===== config.mk =====
export PLATFORM = asap7
export DESIGN_NAME = calc2_port_responder_flat
export DESIGN_NICKNAME = d
export VERILOG_FILES = /design/src/rtl/calc2_port_responder_if.sv /design/src/rtl/calc2_port_responder.sv /design/src/flat_wrapper.sv
export SDC_FILE = /design/constraint.sdc
export NUM_CORES = 1
export LEC_CHECK = 0
export BUFFER_PORTS_ARGS = -buffer_cell BUFx2_ASAP7_75t_R
export CORE_MARGIN = 2.5
export CORE_UTILIZATION = 40
export CORNER = TC
export CTS_CLUSTER_DIAMETER = 5
export DETAILED_ROUTE_END_ITERATION = 8
export PLACE_DENSITY = 0.63
export SETUP_SLACK_MARGIN = 10.0
export SLEW_MARGIN = 25
export SYNTH_ARGS = -nofsm -noshare
export SYNTH_HDL_FRONTEND = slang
export SYNTH_SLANG_ARGS = --single-unit

===== constraint.sdc =====
# times in ps, capacitances in fF
create_clock -name c_clk -period 1390 [get_ports c_clk]
set_clock_uncertainty 10 [all_clocks]
set_input_delay 417 -clock c_clk [delete_from_list [all_inputs] [get_ports c_clk]]
set_output_delay 417 -clock c_clk [all_outputs]
set_load 0.5 [all_outputs]

===== src/rtl/calc2_port_responder_if.sv =====
// rtl/calc2_port_responder_if.sv - request/response bundle for one calc2 port
interface calc2_port_responder_if;
  logic [3:0]  req_cmd_in;
  logic [31:0] req_data_in;
  logic [1:0]  req_tag_in;
  logic [1:0]  out_resp;
  logic [31:0] out_data;
  logic [1:0]  out_tag;
  logic        tag_err;

  modport master (
    output req_cmd_in, req_data_in, req_tag_in,
    input  out_resp, out_data, out_tag, tag_err
  );

  modport slave (
    input  req_cmd_in, req_data_in, req_tag_in,
    output out_resp, out_data, out_tag, tag_err
  );
endinterface


===== src/rtl/calc2_port_responder.sv =====
// rtl/calc2_port_responder.sv - calc2 single-port responder: two-cycle capture,
// tag-indexed scoreboard with per-op latency, oldest-ready-first response emission
module calc2_port_responder #(
  parameter int LAT_ARITH = 3,
  parameter int LAT_SHIFT = 1
) (
  input logic                   c_clk,
  input logic                   reset,
  calc2_port_responder_if.slave port
);
  localparam logic [3:0] CMD_ADD = 4'h1;
  localparam logic [3:0] CMD_SUB = 4'h2;
  localparam logic [3:0] CMD_SHL = 4'h5;
  localparam logic [3:0] CMD_SHR = 4'h6;
  localparam logic [1:0] RESP_NONE = 2'd0;
  localparam logic [1:0] RESP_OK   = 2'd1;
  localparam logic [1:0] RESP_ERR  = 2'd2;

  typedef enum logic {IDLE, OP2} state_t;
  state_t state, state_nxt;
  logic capture, write_en, collide, accept, tag_err_q;
  logic [3:0]  cmd_q;
  logic [1:0]  tag_q;
  logic [31:0] op1_q;

  logic [32:0] sum;
  logic [31:0] res_data;
  logic [1:0]  res_resp;
  logic [3:0]  res_lat;

  logic [3:0]  valid;
  logic [31:0] sb_data [4];
  logic [1:0]  sb_resp [4];
  logic [3:0]  sb_cnt [4];
  // older_than[i][j] set means entry j was captured before entry i
  logic [3:0]  older_than [4];
  logic [3:0]  ready;
  logic        emit_any;
  logic [1:0]  emit_sel;

  always_comb begin
    state_nxt = state;
    capture   = 1'b0;
    write_en  = 1'b0;
    case (state)
      IDLE: if (port.req_cmd_in != 4'h0) begin
        capture   = 1'b1;
        state_nxt = OP2;
      end
      OP2: begin
        write_en  = 1'b1;
        state_nxt = IDLE;
      end
      default: state_nxt = IDLE;
    endcase
  end

  assign collide = valid[tag_q];
  assign accept  = write_en && !collide;

  always_comb begin
    sum      = {1'b0, op1_q} + {1'b0, port.req_data_in};
    res_data = '0;
    res_resp = RESP_ERR;
    res_lat  = 4'(LAT_SHIFT);
    case (cmd_q)
      CMD_ADD: begin
        res_lat = 4'(LAT_ARITH);
        if (!sum[32]) begin
          res_data = sum[31:0];
          res_resp = RESP_OK;
        end
      end
      CMD_SUB: begin
        res_lat = 4'(LAT_ARITH);
        if (port.req_data_in <= op1_q) begin
          res_data = op1_q - port.req_data_in;
          res_resp = RESP_OK;
        end
      end
      CMD_SHL: begin
        res_data = op1_q << port.req_data_in[4:0];
        res_resp = RESP_OK;
      end
      CMD_SHR: begin
        res_data = op1_q >> port.req_data_in[4:0];
        res_resp = RESP_OK;
      end
      default: ;
    endcase
  end

  // Ready one cycle before the count hits zero so the response lands at T+1+LAT
  always_comb begin
    ready    = '0;
    emit_any = 1'b0;
    emit_sel = 2'd0;
    for (int i = 0; i < 4; i++) ready[i] = valid[i] && (sb_cnt[i] <= 4'd1);
    for (int i = 0; i < 4; i++) begin
      if (ready[i] && ((ready & older_than[i]) == 4'd0)) begin
        emit_any = 1'b1;
        emit_sel = 2'(i);
      end
    end
  end

  assign port.out_resp = emit_any ? sb_resp[emit_sel] : RESP_NONE;
  assign port.out_data = emit_any ? sb_data[emit_sel] : 32'd0;
  assign port.out_tag  = emit_any ? emit_sel : 2'd0;
  assign port.tag_err  = tag_err_q;

  always_ff @(posedge c_clk) begin
    if (reset) begin
      state     <= IDLE;
      cmd_q     <= '0;
      tag_q     <= '0;
      op1_q     <= '0;
      valid     <= '0;
      tag_err_q <= 1'b0;
      for (int i = 0; i < 4; i++) begin
        sb_data[i]    <= '0;
        sb_resp[i]    <= '0;
        sb_cnt[i]     <= '0;
        older_than[i] <= '0;
      end
    end else begin
      state     <= state_nxt;
      tag_err_q <= write_en && collide;
      if (capture) begin
        cmd_q <= port.req_cmd_in;
        tag_q <= port.req_tag_in;
        op1_q <= port.req_data_in;
      end
      for (int i = 0; i < 4; i++) begin
        if (valid[i] && sb_cnt[i] != 4'd0) sb_cnt[i] <= sb_cnt[i] - 4'd1;
        if (emit_any && emit_sel == 2'(i)) valid[i] <= 1'b0;
      end
      if (accept) begin
        valid[tag_q]      <= 1'b1;
        sb_data[tag_q]    <= res_data;
        sb_resp[tag_q]    <= res_resp;
        sb_cnt[tag_q]     <= res_lat;
        older_than[tag_q] <= valid;
        for (int j = 0; j < 4; j++) older_than[j][tag_q] <= 1'b0;
      end
    end
  end
endmodule


===== src/flat_wrapper.sv =====
// flat-port wrapper written by rule: the top's interface ports become plain ports
module calc2_port_responder_flat 
#(
  parameter int LAT_ARITH = 3,
  parameter int LAT_SHIFT = 1
)
  (c_clk, reset, port_req_cmd_in, port_req_data_in, port_req_tag_in, port_out_resp, port_out_data, port_out_tag, port_tag_err);
  calc2_port_responder_if port_i ();
  input logic c_clk;
  input logic reset;
  input wire logic [$bits(port_i.req_cmd_in)-1:0] port_req_cmd_in;
  input wire logic [$bits(port_i.req_data_in)-1:0] port_req_data_in;
  input wire logic [$bits(port_i.req_tag_in)-1:0] port_req_tag_in;
  output wire logic [$bits(port_i.out_resp)-1:0] port_out_resp;
  output wire logic [$bits(port_i.out_data)-1:0] port_out_data;
  output wire logic [$bits(port_i.out_tag)-1:0] port_out_tag;
  output wire logic [$bits(port_i.tag_err)-1:0] port_tag_err;
  assign port_i.req_cmd_in = port_req_cmd_in;
  assign port_i.req_data_in = port_req_data_in;
  assign port_i.req_tag_in = port_req_tag_in;
  assign port_out_resp = port_i.out_resp;
  assign port_out_data = port_i.out_data;
  assign port_out_tag = port_i.out_tag;
  assign port_tag_err = port_i.tag_err;
  calc2_port_responder #(.LAT_ARITH(LAT_ARITH), .LAT_SHIFT(LAT_SHIFT)) u_core (.c_clk(c_clk), .reset(reset), .port(port_i));
endmodule

==> PnR_summary.wiki, run 1 <==
{| class="wikitable"
! Metric !! Value
|-
| Outcome || completed
|-
| IR drop worst, VDD || around 1.2 mV
|-
| Most common cell in the synthesized netlist || DFFHQNx1
|-
| Std-Cell Core Area || ~630 sq um
|-
| Source-to-sink clock delay at the later pin of the worst-skew pair || about 99 ps
|-
| Synth cell count leaders || DFFHQNx1 (208), OA21x2 (203), OA211x2 (195), BUFx2 (170), AO21x1 (157)
|-
| Total inserted antenna cells || 0
|-
| Die area || a little over 900 sq um
|-
| Layout area overhead || 5.440%
|-
| Setup repair after global routing missed its margin || no
|-
| Cell count after synthesis || 2,107
|-
| Post-synthesis share of cell area spent on and, or, nand and nor gates || 0.1968
|-
| RD Place Congestion || about 0.63
|-
| Synthesized net count || 2,149
|-
| Number of antenna-violating nets in the routed design || 0
|-
| Horizontal die dimension || slightly above 30 um
|-
| Leading register cell type out of synthesis || DFFHQNx1
|-
| Drt drc || 0
|-
| Clk Tree Root Cell || BUFx8
|-
| Library cells used by synthesis || 45
|-
| Fraction of the cycle the final worst path needs || 0.8092
|-
| Share of cells above drive strength 1 || 0.4584
|-
| Data required, critical path || 963 ps
|-
| Max clock buf depth || 3
|-
| Max-slew headroom || 0.2506
|-
| # resized after CTS || 0
|-
| Endpoint class of the critical path || primary output
|-
| Share of the core filled with cells in the final layout || 0.4308
|-
| Detailed-route vias per instance || between 9 and 10
|-
| CTS Hold Buffers Added || 0
|-
| TritonCTS clock tree || built
|-
| Arr. time, crit path || roughly 700 ps
|-
| Post-CTS repair timing setup buffer count || 0
|-
| Nature of the critical path startpoint || flip-flop
|-
| Worst setup timing slack at the placement stage || 293.4 ps
|-
| Post-synthesis share of cell area spent on full adders, half adders and majority gates || 0.02210
|-
| Final #Nets || roughly 2,100
|-
| XOR/XNOR Fraction of Synth Area || 0.03697
|-
| Area of the multi-input gates || ~170 sq um
|-
| Clock input transition at the sequential cells of the worst setup and hold paths || 13 ps
|-
| Ys async rst share || 0
|-
| Leakage Power || about 240 nW
|-
| Combinational family with the most area after synthesis || compound AO/OA/AOI/OAI gates
|-
| Flip-flop and latch area || 60.65 sq um
|-
| Area share of the leading cell type in the synthesized netlist || 0.2370
|-
| Power per cell area || between 2000 and 2500 nW/um^2
|-
| Worst Path Class, Setup || flip-flop to primary output
|-
| Number of standard-cell rows in the floorplan || 92
|-
| Post-synthesis compound-gate area fraction || 0.4241
|-
| Hold/Removal Path Class || flip-flop to flip-flop
|-
| Filler Cell Count || 3,069
|-
| Top Ports || 77
|-
| Worst-path fanout max || 38
|-
| HPWL after detailed placement || 5.402 mm
|-
| Remaining global-route overflow || 0
|-
| Worst-Margin Slew || roughly 240 ps
|-
| Fin worst setup slack || about 270 ps
|-
| Sequential share of the synthesized area || 0.2370
|-
| Fmax || slightly below 900 MHz
|-
| Synth warn || 1
|-
| Minimum period implied by the final worst setup slack || approximately 1100 ps
|-
| Initial cell density of the core || 0.4086
|-
| Total via count in the routed design || 20,880
|-
| Cell Area, Placed || 254.9 sq um
|-
| Deepest level of the CTS H-tree || 1
|-
| Drt pass-1 iters || 4
|-
| Count of buffers from port buffering || between 70 and 80
|-
| Design area || 269.9 sq um
|-
| Global-route wire length before repair || around 11 mm
|-
| Number of max-slew violations in the final report || 0
|-
| Cell types occupying the most area after synthesis || DFFHQNx1 (24%), OA211x2 (8.9%), OA21x2 (8.1%)
|-
| Final Hold Vio Count || 0
|-
| Post-Synthesis Cell Area || ~260 sq um
|-
| Global routing usage summed across all routing layers || 0.09040
|-
| Detailed-route wire length || 7.335 mm
|-
| Count of clock tree sinks || between 200 and 250
|-
| Count of routing violations after the opening detailed-route iteration || between 600 and 700
|-
| Total Neg Setup Slack || 0 ps
|-
| Number of global-route vias before repair || between 15,000 and 20,000
|-
| Pin count of the biggest net entering global routing || 75
|-
| Routed length per instance || about 3.2 um
|-
| Leading area contributor after synthesis || DFFHQNx1
|-
| Count of endpoints failing setup in the final report || 0
|-
| Overall die height || 30.30 um
|-
| Number of synthesized register bits || ~210
|-
| Average instance area after synthesis || ~0.12 sq um
|-
| Count of max-cap constraint violations || 0
|-
| Number of buffers created by CTS || 26
|}
-- worst max-delay path: stages, from the launching register on --
cell	delay, ps
DFFHQNx1	95
INVx1	28
NAND2x1	40
NOR2x1	26
OR3x1	32
BUFx3	58
NAND2x1	38
BUFx3	62
OR3x1	78
BUFx3	61
OA21x2	33
BUFx2	19
-- cell type report --
type | count | share of cell area
clock buffers | 33 | 0.03771
multi-input cells | 1569 | 0.6448
clock inverters | 14 | 0.01588
repair buffers | 99 | 0.02993
flip-flops and latches | 208 | 0.2247
well taps | 231 | 0.02496
inverters | 134 | 0.02193
-- sequential cells by signal (all words and copies together) (netlist names) --
register / count
u_core.op1_q: 32
u_core.cmd_q: 4
u_core.port.tag_err: 1
u_core.state: 1
u_core.sb_data: 128
u_core.older_than: 12
u_core.sb_resp: 8
u_core.valid: 4
u_core.sb_cnt: 16
u_core.tag_q: 2
-- worst paths after layout --
path,startpoint,to,slack (ps),cells after the start
setup / recovery,u_core.valid[1],port_out_data[15],265,11
hold / removal,u_core.sb_data[0][31],u_core.sb_data[0][31],42,1
setup reg to reg,u_core.op1_q[0],u_core.sb_resp[0][0],748,12
hold reg to reg,u_core.sb_data[0][31],u_core.sb_data[0][31],42,1
-- report_power, final --
part | leakage, nW | internal, mW | switching (mW)
Sequential | 46.0 | 0.189 | 0.0131
Combinational | 175 | 0.0903 | 0.104
Clock | 18.8 | 0.166 | 0.0991
-- logic make-up after synthesis --
kind of cell | after synthesis
AO/OA/AOI/OAI | 908
AND/OR/NAND/NOR | 560
buffers and inverters | 330
flip-flops | 208
XOR/XNOR | 59
adder cells (fa/ha/maj) | 42
-- metrics by stage --
stage / hold WS [ps] / power (mW) / cells
floorplan: 39.83 / 0.3745 / 2107
global placement: 41.48 / 0.3977 / 2236
detailed placement: 41.80 / 0.3987 / 2239
CTS: 41.80 / 0.6605 / 2286
global route: 43.38 / 0.6773 / 2288
finish: 41.70 / 0.6618 / 2288
-- placed cells by master, fill, tap and decap left out, types with 8 or more instances in the layout --
master    instances
DFFHQNx1        208
OA21x2          203
OA211x2         195
AO21x1          157
INVx1           130
AND2x2          130
OR2x2           120
OR3x1           106
OAI22x1         106
NAND2x1          79
BUFx2            76
AOI211x1         46
NOR2x1           43
XNOR2x2          43
MAJx2            40
OAI21x1          37
AO22x1           35
AND3x1           33
OA22x2           26
AO32x1           24
AOI21x1          24
AO221x1          23
BUFx16f          23
OR4x1            21
BUFx3            18
XOR2x2           16
AND4x1           15
AOI221x1         11
NOR3x1            8
-- per-layer routing --
metal / global-route usage / vias to the layer above / wire length [um]
M7: 0 / - / 0
M6: 0 / 0 / 0
M5: 0.01732 / 2 / 209
M4: 0.02442 / 140 / 813
M3: 0.1788 / 1464 / 3482
M2: 0.2169 / 11660 / 2828
M1: - / 7608 / -
Note: power is estimated with default switching activity, not from simulation.
==> run 2, diff against run 1 <==
Settings changed: ABC_AREA set to 1, PLACE_DENSITY 0.63 to 0.65.
Clock period 1390 ps to 980 ps, I/O delays scaled along.
==> run 2 against run 1 <==
  * Die area increased by 14%
  * Worst setup slack got worse by 180 ps
  * Sequential share of layout area fell by 3.5 points
  * Sequential cell count unchanged
  * Sequential power up 37%
  * Combinational power rose by 61%
  * Critical path depth unchanged
  * Clock-buffer cell count rose by 11
  * Synthesized cell count up 28%
  * Clock power grew 59%
  * Critical endpoint is now port_out_data[13]
==> PnR_summary.wiki, run 2 <==
{| class="wikitable"
! Metric !! Value
|-
| Register containing the most flip-flops in the final layout || u_core.sb_data
|-
| Minimum period implied by the final worst setup slack || roughly 900 ps
|-
| Power per cell area || around 3200 nW/um^2
|-
| Global routing usage summed across all routing layers || 0.09280
|-
| Overall die height || between 30 and 40 um
|-
| Std-Cell Core Area || 737.7 sq um
|-
| Count of buffers from port buffering || 76
|-
| # resized after CTS || 0
|-
| Total inserted antenna cells || 0
|-
| Deepest level of the CTS H-tree || 1
|-
| Number of synthesized register bits || 208
|-
| Worst Path Class, Setup || flip-flop to primary output
|-
| Endpoint class of the critical path || primary output
|-
| Leading area contributor after synthesis || DFFHQNx1
|-
| Ys async rst share || 0
|-
| Synthesized net count || ~2,700
|-
| Worst-path fanout max || 36
|-
| Fraction of the cycle the final worst path needs || 0.9176
|-
| DR WL M4 || about 920 um
|-
| Total via count in the routed design || approximately 24,000
|-
| Post-Synthesis Cell Area || 299.7 sq um
|-
| Die area || roughly 1000 sq um
|-
| Library cells used by synthesis || 41
|-
| Detailed-route vias per instance || roughly 8
|-
| Top Registers || u_core.sb_data: 128 flops, u_core.op1_q: 32 flops, u_core.sb_cnt: 16 flops
|-
| Share of the core filled with cells in the final layout || 0.4325
|-
| Worst slack on hold paths || about 42 ps
|-
| Worst setup timing slack at the placement stage || between 150 and 200 ps
|-
| Drt pass-1 iters || 5
|-
| Total routed wire length on the M2 layer || 3.240 mm
|-
| Post-CTS repair timing setup buffer count || 0
|-
| Horizontal die dimension || 32.37 um
|-
| Nature of the critical path startpoint || flip-flop
|-
| Remaining global-route overflow || 0
|-
| Sequential share of the synthesized area || 0.2024
|-
| Count of max-cap constraint violations || 0
|-
| Data required, critical path || approximately 680 ps
|-
| Hold/Removal Path Class || flip-flop to flip-flop
|-
| Final Hold Vio Count || 0
|-
| Synth warn || 1
|-
| Count of routing violations after the opening detailed-route iteration || 453
|-
| Final #Nets || ~2,700
|-
| Count of clock tree sinks || ~210
|-
| HPWL after detailed placement || about 6.6 mm
|-
| Setup repair after global routing missed its margin || no
|-
| Number of antenna-violating nets in the routed design || 0
|-
| Fmax || ~1100 MHz
|-
| Drt drc || 0
|-
| Average instance area after synthesis || about 0.11 sq um
|-
| Cell Area, Placed || roughly 300 sq um
|-
| Number of max-slew violations in the final report || 0
|-
| Setup slack of the most critical reg-to-reg path || 420 ps
|-
| Layout area overhead || 6.461%
|-
| Most common cell after layout, fill and taps aside || NAND2x1
|-
| Clk Tree Root Cell || BUFx8
|-
| Arr. time, crit path || ~600 ps
|-
| Most common cell in the synthesized netlist || NAND2x1
|-
| Cell types occupying the most area after synthesis || DFFHQNx1 (20%), OAI21x1 (14%), NAND2x1 (10%)
|-
| Leakage Power || about 290 nW
|-
| FF-to-FF Start || u_core.tag_q[1]
|-
| Worst reg2reg path depth || 11
|-
| Count of endpoints failing setup in the final report || 0
|-
| M3 routed wirelength || between 3 and 4 mm
|-
| Final std cells w/o fill || approximately 3,000
|-
| Outcome || completed
|-
| Post-Place Cells || 2,903
|-
| Cell count after synthesis || 2,705
|-
| Design area || 319.1 sq um
|-
| Endpoint of the worst setup timing path || port_out_data[13]
|-
| RD Place Congestion || between 0.6 and 0.7
|-
| Global-route wire length before repair || 12.25 mm
|-
| Pin count of the biggest net entering global routing || 66
|-
| Number of standard-cell rows in the floorplan || 100
|-
| Leading cell types in the layout, fill and taps excluded || NAND2x1 (357), OAI21x1 (350), AO21x1 (288), NOR2x1 (266), INVx1 (254)
|-
| Hold wc startpoint || u_core.sb_data[0][5]
|-
| Total power consumption of the routed design || about 1.0 mW
|-
| Max reg flops || about 130
|-
| Leading register cell type out of synthesis || DFFHQNx1
|-
| Max-slew headroom || 0.3035
|-
| Share of cells above drive strength 1 || 0.2129
|-
| Fin worst setup slack || just over 80 ps
|-
| Routed length per instance || approximately 2.8 um
|-
| Top layer in use || M7
|-
| Worst-Margin Slew || 222.9 ps
|-
| Max clock buf depth || 3
|-
| Clock input transition at the sequential cells of the worst setup and hold paths || around 13 ps
|-
| Top Ports || 77
|-
| Number of global-route vias before repair || 20,930
|-
| Worst flop-to-flop path endpoint || u_core.sb_resp[3][0]
|-
| Detailed-route wire length || around 8.4 mm
|-
| Startpoint of the worst setup timing path || u_core.valid[1]
|-
| Number of buffers created by CTS || 31
|-
| CTS Hold Buffers Added || 0
|-
| Source-to-sink clock delay at the later pin of the worst-skew pair || between 100 and 150 ps
|-
| Area share of the leading cell type in the synthesized netlist || 0.2024
|-
| Total Neg Setup Slack || 0 ps
|-
| Initial cell density of the core || 0.4062
|-
| IR drop worst, VDD || approximately 2.1 mV
|-
| Synth cell count leaders || NAND2x1 (357), OAI21x1 (350), AO21x1 (288), NOR2x1 (266), INVx1 (256)
|-
| TritonCTS clock tree || built
|}
==> run 2: where the power goes <==
group          leakage, nW  internal, mW  switching [mW]  total, mW
registers             45.9         0.264          0.0123      0.277
clock network         21.6         0.282           0.139      0.421
logic                  219         0.110           0.203      0.313
total                  287         0.656           0.354       1.01
==> run 2: cell families (layout without fill, tap and decap cells) <==
group           Yosys count  count (layout)  share of synthesized area
fa+ha+maj                15              15                   0.007054
buf+inv                 421             431                    0.08148
simple gates            985             985                     0.3053
compound gates          990             990                     0.3578
flops                   208             208                     0.2024
xor+xnor                 86              86                    0.04602
==> run 2: worst min path at each step <==
stage / endpoint / slack (ps) / cells past startpoint
after floorplan: u_core.sb_data[0][16] / 39 / 1
after global placement: u_core.sb_data[0][5] / 41 / 1
after detailed placement: u_core.sb_data[0][5] / 42 / 1
after CTS: u_core.sb_data[3][16] / 42 / 1
after global routing: u_core.sb_data[0][5] / 43 / 1
final: u_core.sb_data[0][5] / 42 / 1
==> run 2: per-layer routing <==
| metal | global-route usage | up-vias |
|---|---|---|
| M1 | - | 8917 |
| M4 | 0.02473 | 156 |
| M5 | 0.01623 | 2 |
| M3 | 0.1854 | 1407 |
| M2 | 0.2226 | 13160 |
| M6 | 0 | 2 |
| M7 | 0.0003721 | - |
==> run 2: area by class of cell <==
class,instances,area (sq um)
Fill cell,3677,418.7
Inverter,266,11.84
Sequential cell,208,60.65
Tap cell,251,7.319
Clock inverter,12,1.750
Multi-Input combinational cell,2076,214.6
Timing Repair Buffer,109,10.21
Clock buffer,44,12.67
==> run 2: worst max-delay path: stages (launching register included) <==
cell      delay, ps
DFFHQNx1         68
INVx1            31
AND4x1           49
AO22x1           31
NOR2x1           15
BUFx3            47
INVx1            30
AND2x2           73
BUFx6f           51
AO21x1           28
AOI21x1          12
BUFx2            25
==> run 3, diff against run 2 <==
Settings changed: CORE_ASPECT_RATIO set to 1.75.
==> run 3 against run 2 <==
  * Largest power group unchanged
  * Sequential power hardly changed
  * Combinational power increased by 1%
  * Critical path depth unchanged
  * Worst setup slack gained 4.6 ps
  * Register-to-register slack improved by 22 ps
==> PnR_summary.wiki, run 3 (synthesis results as in run 2) <==
{| class="wikitable"
! Metric !! Value
|-
| Hold Path Sink || u_core.sb_data[2][5]
|-
| Die area || approximately 1100 sq um
|-
| Cell-internal power || ~550 uW
|-
| Switching share of total power || 0.4003
|-
| Overall die height || ~40 um
|-
| Number of global-route vias before repair || ~22,000
|-
| Source-to-sink clock delay at the later pin of the worst-skew pair || slightly below 100 ps
|-
| Hold/Removal Path Class || flip-flop to flip-flop
|-
| Filler Cell Count || 3,759
|-
| Worst reg2reg path depth || 11
|-
| Power per cell area || roughly 2900 nW/um^2
|-
| CTS Hold Buffers Added || 0
|-
| Endpoint class of the critical path || primary output
|-
| RD Place Congestion || 0.6758
|-
| Cell Area, Placed || between 300 and 400 sq um
|-
| Switch Pwr || 364.9 uW
|-
| Register containing the most flip-flops in the final layout || u_core.sb_data
|-
| Worst-path fanout max || 37
|-
| Minimum period implied by the final worst setup slack || roughly 890 ps
|-
| Fraction of the cycle the final worst path needs || 0.9129
|-
| Worst-Margin Slew || between 200 and 250 ps
|-
| Combinational share of power || 0.348
|-
| Number of buffers created by CTS || 22
|-
| Number of antenna-violating nets in the routed design || 0
|-
| Max reg flops || about 130
|-
| Count of max-cap constraint violations || 0
|-
| Cell count of the worst hold path || 1
|-
| Leading cell types in the layout, fill and taps excluded || NAND2x1 (357), OAI21x1 (350), AO21x1 (288), NOR2x1 (266), INVx1 (253)
|-
| Max-slew headroom || 0.2614
|-
| Detailed-route vias per instance || 7.859
|-
| Global routing usage summed across all routing layers || 0.09836
|-
| TritonCTS clock tree || built
|-
| Design area || around 320 sq um
|-
| Count of endpoints failing setup in the final report || 0
|-
| Hold wc startpoint || u_core.sb_data[2][5]
|-
| Final Hold Vio Count || 0
|-
| Clock input transition at the sequential cells of the worst setup and hold paths || about 16 ps
|-
| Data required, critical path || 676 ps
|-
| Drt drc || 0
|-
| Portion of total power attributed to the clock network || 0.350
|-
| Count of buffers from port buffering || 76
|-
| Number of max-slew violations in the final report || 0
|-
| Setup slack of the most critical reg-to-reg path || 442 ps
|-
| Deepest level of the CTS H-tree || 1
|-
| Post-CTS repair timing setup buffer count || 0
|-
| FF-to-FF Start || u_core.tag_q[1]
|-
| Top Registers || u_core.sb_data: 128 flops, u_core.op1_q: 32 flops, u_core.sb_cnt: 16 flops
|-
| Most common cell after layout, fill and taps aside || NAND2x1
|-
| Layout area overhead || 5.395%
|-
| Global-route wire length before repair || around 13 mm
|-
| Top Ports || 77
|-
| Share of cells above drive strength 1 || 0.2077
|-
| Clk Tree Root Cell || BUFx8
|-
| HPWL after detailed placement || approximately 7.3 mm
|-
| Worst Path Class, Setup || flip-flop to primary output
|-
| Count of clock tree sinks || about 210
|-
| Detailed-route wire length || approximately 9.0 mm
|-
| Max clock buf depth || 3
|-
| Std-Cell Core Area || 740.8 sq um
|-
| Routed length per instance || just over 3 um
|-
| Initial cell density of the core || 0.4046
|-
| Number of standard-cell rows in the floorplan || 133
|-
| Fmax || roughly 1100 MHz
|-
| Horizontal die dimension || 25.69 um
|-
| Total inserted antenna cells || 0
|-
| Pin count of the biggest net entering global routing || 63
|-
| Final #Nets || 2,722
|-
| Nature of the critical path startpoint || flip-flop
|-
| IR drop worst, VDD || between 1 and 1.5 mV
|-
| Count of routing violations after the opening detailed-route iteration || approximately 480
|-
| Sequential share of power || 0.302
|-
| Total Neg Setup Slack || 0 ps
|-
| Setup repair after global routing missed its margin || no
|-
| Drt pass-1 iters || 4
|-
| Leakage Power || between 200 and 300 nW
|-
| Total via count in the routed design || approximately 23,000
|-
| Remaining global-route overflow || 0
|-
| Arr. time, crit path || between 500 and 600 ps
|-
| Worst flop-to-flop path endpoint || u_core.sb_resp[1][0]
|-
| Outcome || completed
|-
| # resized after CTS || 0
|}
==> run 3: cell type report <==
cell class / count / area (sq um) / area share
Inverter: 266 / 11.85 / 0.03753
Clock buffer: 25 / 7.203 / 0.02280
Clock inverter: 15 / 4.476 / 0.01417
Tap cell: 266 / 7.757 / 0.02456
Multi-Input combinational cell: 2076 / 214.6 / 0.6795
Sequential cell: 208 / 60.65 / 0.1920
Timing Repair Buffer: 106 / 9.302 / 0.02945
==> run 3: power by group through the flow <==
stage	clock network (mW)	registers (mW)	logic [mW]
final	0.319	0.275	0.317
after detailed placement	0	0.283	0.312
after global placement	0	0.282	0.310
after floorplan	0	0.276	0.275
after CTS	0.322	0.275	0.312
after global routing	0.331	0.275	0.327
==> run 3: how the worst max path moves through the flow <==
stage,from,endpoint,slack [ps],depth (start not counted)
floorplan,port_req_data_in[0],u_core.sb_data[2][31],284,18
global placement,port_req_data_in[0],u_core.sb_data[1][4],168,14
detailed placement,port_req_data_in[0],u_core.sb_data[1][4],166,14
CTS,u_core.valid[1],port_out_data[8],81,11
global route,u_core.valid[1],port_out_data[3],64,11
finish,u_core.valid[1],port_out_data[9],85,11
==> run 3: layer usage <==
metal  part of all wire  GRT usage  wire length [um]  vias to the layer above
M7               0.0030   0.001982                27                        -
M6              0.00011  0.0001142                 1                        4
M5                0.074    0.04833               663                        4
M4                0.070    0.01480               626                      252
M3                 0.56     0.2365              5041                     1278
M2                 0.29     0.1694              2592                    12860
M1                    -          -                 -                     8885
==> run 3: critical path: stages, from the launching register on <==
cell and delay [ps]:
DFFHQNx1 73, INVx1 31, AND4x1 51, AO22x1 32, NOR2x1 15, NOR2x1 18
BUFx3 50, INVx2 83, AO21x1 43, AO21x1 24, AOI21x1 14, BUFx2 27
==> run 3: metrics by stage <==
| step | setup slack (ps) | total power, mW | hold slack [ps] | util | std cells |
|---|---|---|---|---|---|
| after floorplan | 283.8 | 0.5507 | 39.30 | - | 2705 |
| after global placement | 168.0 | 0.5926 | 40.87 | 0.4089 | 2918 |
| after detailed placement | 165.9 | 0.5948 | 41.82 | 0.4089 | 2918 |
| after CTS | 81.35 | 0.9092 | 41.82 | 0.4247 | 2958 |
| after global routing | 64.37 | 0.9327 | 43.55 | 0.4264 | 2962 |
| final | 85.35 | 0.9114 | 41.66 | 0.4264 | 2962 |
